--- src/rtl/pc_fetch_f_pkg.sv ---
// Shared CPU constants for the fetch stage: reset/exception PCs, redirect select
// encodings, fetch exception codes, the F/D register layout and the fetch FSM states.
package pc_fetch_f_pkg;

  localparam logic [31:0] ResetPc   = 32'h0000_3000;
  localparam logic [31:0] ExcVector = 32'h0000_4180;

  // npc_sel encodings driven by the decode stage
  localparam logic [1:0] NpcPc4    = 2'd0;
  localparam logic [1:0] NpcBranch = 2'd1;
  localparam logic [1:0] NpcJump   = 2'd2;
  localparam logic [1:0] NpcJr     = 2'd3;

  // Fetch-check exception codes
  localparam logic [4:0] ExcOk   = 5'd0;
  localparam logic [4:0] ExcAdEL = 5'd4;

  // Fetch FSM: StRefill means D holds a bubble, so D-stage redirects are meaningless
  typedef enum logic [0:0] {
    StRun    = 1'b0,
    StRefill = 1'b1
  } fetch_state_e;

  // Contents of the F/D pipeline register; all-zero is the flushed value
  typedef struct packed {
    logic [31:0] pc;
    logic [31:0] instr;
    logic [4:0]  exc_code;
    logic        bd;
    logic        valid;
  } fd_t;

endpackage

--- src/rtl/fd_reg.sv ---
// F/D pipeline register: flush (or reset) clears to a bubble, stall holds,
// otherwise captures the fetched instruction. Faulting fetches become a nop.
module fd_reg
  import pc_fetch_f_pkg::*;
(
  input  logic        clk,
  input  logic        reset,
  input  logic        stall,
  input  logic        flush,
  input  logic [31:0] PC_F,
  input  logic [31:0] instr_F,
  input  logic [4:0]  ExcCode_F,
  input  logic        BD_F,
  output logic [31:0] PC_D,
  output logic [31:0] instr_D,
  output logic [4:0]  ExcCode_D,
  output logic        BD_D,
  output logic        valid_D
);

  fd_t fd_d, fd_q;

  // Build the value captured on a normal (non-stalled, non-flushed) edge
  always_comb begin
    fd_d          = '0;
    fd_d.pc       = PC_F;
    fd_d.instr    = (ExcCode_F != ExcOk) ? 32'h0 : instr_F;
    fd_d.exc_code = ExcCode_F;
    fd_d.bd       = BD_F;
    fd_d.valid    = 1'b1;
  end

  // Register update: reset/flush beat stall, stall beats load
  always_ff @(posedge clk) begin
    if (!reset || flush) begin
      fd_q <= '0;
    end else if (!stall) begin
      fd_q <= fd_d;
    end
  end

  assign PC_D      = fd_q.pc;
  assign instr_D   = fd_q.instr;
  assign ExcCode_D = fd_q.exc_code;
  assign BD_D      = fd_q.bd;
  assign valid_D   = fd_q.valid;

endmodule

--- src/rtl/pc_fetch_f.sv ---
// Fetch stage: PC register, next-PC selection and the RUN/REFILL tracker.
// Priority for the next PC is exc_req > eret > stall > redirect > PC+4.
module pc_fetch_f
  import pc_fetch_f_pkg::*;
#(
  parameter logic [31:0] RESET_PC   = ResetPc,
  parameter logic [31:0] EXC_VECTOR = ExcVector
) (
  input  logic        clk,
  input  logic        reset,
  input  logic        stall,
  input  logic [1:0]  npc_sel,
  input  logic [31:0] branch_target,
  input  logic [31:0] jump_target,
  input  logic [31:0] jr_target,
  input  logic        is_jump_D,
  input  logic        exc_req,
  input  logic        eret,
  input  logic [31:0] epc,
  input  logic [31:0] instr_F,
  input  logic [4:0]  ExcCode_F,
  output logic [31:0] PC,
  output logic [31:0] PC_D,
  output logic [31:0] instr_D,
  output logic [4:0]  ExcCode_D,
  output logic        BD_D,
  output logic        valid_D
);

  logic [31:0]  pc_d, pc_q;
  fetch_state_e state_d, state_q;
  logic         flush;
  logic         bd_f;

  // Next PC, next state and flush request
  always_comb begin
    pc_d    = pc_q;
    state_d = state_q;
    flush   = 1'b0;
    bd_f    = 1'b0;
    if (exc_req) begin
      pc_d    = EXC_VECTOR;
      state_d = StRefill;
      flush   = 1'b1;
    end else if (eret) begin
      // eret has no delay slot: the instruction at PC is discarded
      pc_d    = epc;
      state_d = StRefill;
      flush   = 1'b1;
    end else if (!stall) begin
      state_d = StRun;
      if (state_q == StRun) begin
        bd_f = is_jump_D;
        unique case (npc_sel)
          NpcPc4:    pc_d = pc_q + 32'd4;
          NpcBranch: pc_d = branch_target;
          NpcJump:   pc_d = jump_target;
          NpcJr:     pc_d = jr_target;
          default:   pc_d = pc_q + 32'd4;
        endcase
      end else begin
        // D holds a bubble, so its redirect and jump flag are stale
        pc_d = pc_q + 32'd4;
      end
    end
  end

  // PC and FSM state registers with synchronous active-low reset
  always_ff @(posedge clk) begin
    if (!reset) begin
      pc_q    <= RESET_PC;
      state_q <= StRun;
    end else begin
      pc_q    <= pc_d;
      state_q <= state_d;
    end
  end

  assign PC = pc_q;

  fd_reg u_fd_reg (
    .clk       (clk),
    .reset     (reset),
    .stall     (stall),
    .flush     (flush),
    .PC_F      (pc_q),
    .instr_F   (instr_F),
    .ExcCode_F (ExcCode_F),
    .BD_F      (bd_f),
    .PC_D      (PC_D),
    .instr_D   (instr_D),
    .ExcCode_D (ExcCode_D),
    .BD_D      (BD_D),
    .valid_D   (valid_D)
  );

endmodule

--- config.mk ---
export PLATFORM = ihp-sg13g2
export DESIGN_NAME = pc_fetch_f
export DESIGN_NICKNAME = d
export VERILOG_FILES = /design/src/rtl/pc_fetch_f_pkg.sv /design/src/rtl/fd_reg.sv /design/src/rtl/pc_fetch_f.sv
export SDC_FILE = /design/constraint.sdc
export NUM_CORES = 1
export LEC_CHECK = 0
export ABC_AREA = 1
export ABC_CLOCK_PERIOD_IN_PS = 2600
export BUFFER_PORTS_ARGS = -buffer_cell sg13g2_buf_2
export CORE_MARGIN = 20
export CORE_UTILIZATION = 40
export CTS_BUF_LIST = sg13g2_buf_4
export CTS_CLUSTER_SIZE = 5
export DETAILED_ROUTE_END_ITERATION = 7
export PLACE_DENSITY = 0.69
export SLEW_MARGIN = 40
export SYNTH_ARGS = -nofsm -noshare
export SYNTH_HDL_FRONTEND = slang
export SYNTH_SLANG_ARGS = --single-unit
--- constraint.sdc ---
create_clock -name clk -period 2.6 [get_ports clk]
set_input_delay 0.26 -clock clk [delete_from_list [all_inputs] [get_ports clk]]
set_output_delay 0.26 -clock clk [all_outputs]
set_load 0.02 [all_outputs]
==> impl_results.html <==
<table>
<tr><th>Metric</th><th>Value</th></tr>
<tr><th colspan="2">Cells and area</th></tr>
<tr><td>Ratio of cells with drive above 1 in the final layout</td><td>0.2524</td></tr>
<tr><td>Post-layout net count</td><td>1,403</td></tr>
<tr><td>Area growth from synthesis to layout</td><td>31.73%</td></tr>
<tr><td>Number of antenna repair diodes</td><td>0</td></tr>
<tr><th colspan="2">Flow run</th></tr>
<tr><td>Total of max-cap violations</td><td>0</td></tr>
<tr><th colspan="2">Status</th></tr>
<tr><td>Run status</td><td>finished with violations</td></tr>
<tr><td>Violated checks</td><td>fanout limit</td></tr>
<tr><th colspan="2">Synth</th></tr>
<tr><td>Mapped Cells</td><td>832</td></tr>
<tr><td>Share of the synthesized area in the top cell type</td><td>0.4598</td></tr>
<tr><td>Post-synthesis instance area</td><td>11,080 um^2</td></tr>
<tr><td>Flip-flop and latch count after synthesis</td><td>104</td></tr>
<tr><td>Synth warnings</td><td>1</td></tr>
<tr><td>Most used standard cells in the synthesized netlist</td><td>nand2_1, a21oi_1, dfrbpq_1, buf_1, nor2_1</td></tr>
<tr><td>Area contributors post-synth</td><td>dfrbpq_1, nand2_1, a21oi_1</td></tr>
<tr><td>Sequential-to-total area share from yosys stat</td><td>0.4598</td></tr>
<tr><td>Synth area leader</td><td>dfrbpq_1</td></tr>
<tr><td>Post-synthesis area per instance</td><td>13.32 um^2</td></tr>
<tr><td>Most frequent cell after synthesis</td><td>nand2_1</td></tr>
<tr><td>Count of distinct cell types in the synthesized netlist</td><td>26</td></tr>
<tr><td>Post-synth top flop</td><td>dfrbpq_1</td></tr>
<tr><th colspan="2">STA</th></tr>
<tr><td>Final slew viol count</td><td>0</td></tr>
<tr><td>Tightest Pin Transition</td><td>0.7632 ns</td></tr>
<tr><td>Period utilisation layout</td><td>0.9984</td></tr>
<tr><td>Setup TNS Final</td><td>0 ns</td></tr>
<tr><td>Layout Skew</td><td>0.01057 ns</td></tr>
<tr><td>Crit path setup slack, layout</td><td>0.004030 ns</td></tr>
<tr><td>Slew HR</td><td>0.6956</td></tr>
<tr><td>Max-fanout violation count</td><td>1</td></tr>
<tr><td>Endpoints failing hold</td><td>0</td></tr>
<tr><td>Final setup violating endpoints</td><td>0</td></tr>
<tr><td>Fmax achieved</td><td>385.2 MHz</td></tr>
<tr><td>Setup repair after global routing missed its margin</td><td>true</td></tr>
<tr><td>Final Critical Period</td><td>2.596 ns</td></tr>
<tr><th colspan="2">Clocking</th></tr>
<tr><td>Number of buffers added by the clock tree synthesis step</td><td>17</td></tr>
<tr><td>Buffers from clock root to sink, at most</td><td>2</td></tr>
<tr><td>Maximum level of the CTS H-tree</td><td>4</td></tr>
<tr><td>CTS Root Cell</td><td>buf_4</td></tr>
<tr><td>Latest clock arrival within the worst-skew pair</td><td>0.31 ns</td></tr>
<tr><td>Hold buffers post-CTS</td><td>0</td></tr>
<tr><td>Clock-pin slew on the worst setup and hold paths</td><td>0.06 ns</td></tr>
<tr><td>TritonCTS clock tree</td><td>built</td></tr>
<tr><td>Sinks on Clock Net</td><td>104</td></tr>
<tr><th colspan="2">Setup path</th></tr>
<tr><td>Required time at the endpoint of the critical path</td><td>2.79 ns</td></tr>
<tr><td>Critical path start-end classification</td><td>register to register</td></tr>
<tr><td>Crit end category</td><td>register</td></tr>
<tr><td>Peak fanout along the critical path</td><td>6</td></tr>
<tr><td>Worst Path Arrival</td><td>2.78 ns</td></tr>
<tr><td>Kind of start point of the critical path</td><td>register</td></tr>
<tr><th colspan="2">Drt</th></tr>
<tr><td>Routed length on Metal3</td><td>14,820 um</td></tr>
<tr><td>Routed Metal2 length</td><td>17,640 um</td></tr>
<tr><td>Routed vias</td><td>6,634</td></tr>
<tr><td>Number of iterations in the first detailed-routing pass</td><td>5</td></tr>
<tr><td>Via/cell ratio</td><td>5.367</td></tr>
<tr><td>Detailed-route DRC error count</td><td>0</td></tr>
<tr><td>Top metal layer carrying routed signals</td><td>Metal5</td></tr>
<tr><td>Avg WL per Cell</td><td>27.22 um</td></tr>
<tr><td>Post-Route WL</td><td>33,640 um</td></tr>
<tr><td>Final antenna-violating net count</td><td>0</td></tr>
<tr><td>Total Metal4 wirelength after detailed routing</td><td>1178 um</td></tr>
<tr><td>Initial DRC Count</td><td>317</td></tr>
<tr><th colspan="2">Placement</th></tr>
<tr><td>I/O Buffers</td><td>275</td></tr>
<tr><td>Final estimated routing congestion in global placement</td><td>0.5960</td></tr>
<tr><td>DP Wirelength</td><td>28,580 um</td></tr>
<tr><td>Placement-stage worst setup slack</td><td>-0.04070 ns</td></tr>
<tr><th colspan="2">Global route</th></tr>
<tr><td>Number of antenna violations at the first check in global routing</td><td>0</td></tr>
<tr><td>Overall track demand over capacity in global routing</td><td>0.1038</td></tr>
<tr><td>Via count of the first global-routing pass</td><td>6,773</td></tr>
<tr><td>Global-route wire length before repair</td><td>48,630 um</td></tr>
<tr><td>Pin count of the biggest net entering global routing</td><td>17</td></tr>
<tr><td>Aggregate global routing overflow</td><td>0</td></tr>
<tr><th colspan="2">Die</th></tr>
<tr><td>Starting utilization of the core area</td><td>0.4105</td></tr>
<tr><td>Number of tap instances</td><td>0</td></tr>
<tr><td>Count of standard-cell rows</td><td>43</td></tr>
<tr><td>Placeable Area</td><td>26,990 um^2</td></tr>
<tr><td>Die Footprint</td><td>42,620 um^2</td></tr>
<tr><td>Die W</td><td>206.4 um</td></tr>
<tr><td>DIE HEIGHT</td><td>206.4 um</td></tr>
<tr><td>Num ports</td><td>276</td></tr>
<tr><th colspan="2">Power</th></tr>
<tr><td>Max IR drop VDD</td><td>2482 uV</td></tr>
<tr><td>Leakage power figure</td><td>820.2 nW</td></tr>
<tr><td>Cell Pwr Density</td><td>222.2 nW/um^2</td></tr>
<tr><th colspan="2">Worst hold path</th></tr>
<tr><td>Worst Hold Class</td><td>primary input to register</td></tr>
</table>
-- final timing paths --
kind | slack (ns) | from | cells after the start | end
setup / recovery | 0.004 | PC[4] | 17 | PC[31]
hold / removal | 0.13 | instr_F[11] | 3 | u_fd_reg.instr_D[11]
setup reg to reg | 0.004 | PC[4] | 17 | PC[31]
hold reg to reg | 0.31 | u_fd_reg.valid_D | 2 | u_fd_reg.valid_D
-- cell type report --
type,count,area (um^2)
Multi-Input combinational cell,579,4971
Timing Repair Buffer,361,3123
Clock buffer,17,246.8
Clock inverter,8,43.55
Tie cell,104,754.8
Fill cell,1662,12400
Sequential cell,104,5100
Inverter,63,357.4
-- kinds of logic after synthesis --
kind of cell,Yosys count,synth area share
AOI/OAI and AO/OA,222,0.1940
buffers and inverters,148,0.09170
DFF,104,0.4598
other,1,0.0006550
and+or+nand+nor,357,0.2538
-- layout by cell type (no fill, tap or decap) --
cell and n:
nor2b_1 1, dfrbpq_2 3, nand2b_2 1, inv_1 67, nand3_1 67, inv_2 2
nor3_1 1, inv_4 2, a22oi_1 8, nand2b_1 8, nand4_1 6, a21o_1 14
buf_4 17, a21oi_1 121, nand2_2 2, tiehi 104, nor4_1 1, nor3_2 5
nand2_1 187, nor2_1 78, a21oi_2 3, a221oi_1 11, o21ai_1 65, buf_1 84
buf_2 277, dfrbpq_1 101
-- critical path, cell delays in order, from the launching register on --
cell and delay, ns:
dfrbpq_2 0.21, nand3_1 0.16, nor3_2 0.17, nand4_1 0.18, nor3_2 0.17, nand4_1 0.20
nor3_2 0.18, nand4_1 0.16, buf_2 0.13, nor3_2 0.10, nand4_1 0.16, nor3_2 0.21
nand3_1 0.14, nand2_1 0.05, nand3_1 0.07, nand2_1 0.06, nand2_2 0.06, a21oi_2 0.05
-- state kept, by name, indices dropped and copies added (netlist names) --
signal,cells
u_fd_reg.instr_D,32
u_fd_reg.BD_D,1
u_fd_reg.ExcCode_D,5
u_fd_reg.valid_D,1
state_q,1
u_fd_reg.PC_D,32
PC,32
-- repair_timing --
action                     in CTS  in global routing
resized for setup               0                  5
setup buffers                   2                 10
pin swaps                       2                 11
setup endpoints to repair       5                  6
-- metal layers --
layer,up-vias,global-route usage
Metal1,3507,-
Metal2,2964,0.2595
Metal3,160,0.1656
Metal4,3,0.0008439
Metal5,-,0
-- metrics by stage --
stage          std cells  area (um^2)  total power (W)    util  hold WS [ns]
6_report            1236        14600         0.003244  0.5407        0.1267
5_1_grt             1236        14600         0.003360  0.5407       0.08316
4_1_cts             1226        14510         0.003256  0.5374        0.1063
3_5_place_dp        1199        14200         0.002657  0.5261        0.2900
3_3_place_gp        1199        14200         0.002653  0.5261        0.2879
2_1_floorplan        935        11830         0.002471       -        0.2855
-- power breakdown --
part	switching, W	total [W]	internal [W]
clock network	0.000365	0.000615	0.000249
logic	0.000243	0.000405	0.000161
registers	0.0000234	0.00222	0.00220
total	0.000632	0.00324	0.00261
(Power assumes the default switching activity.)
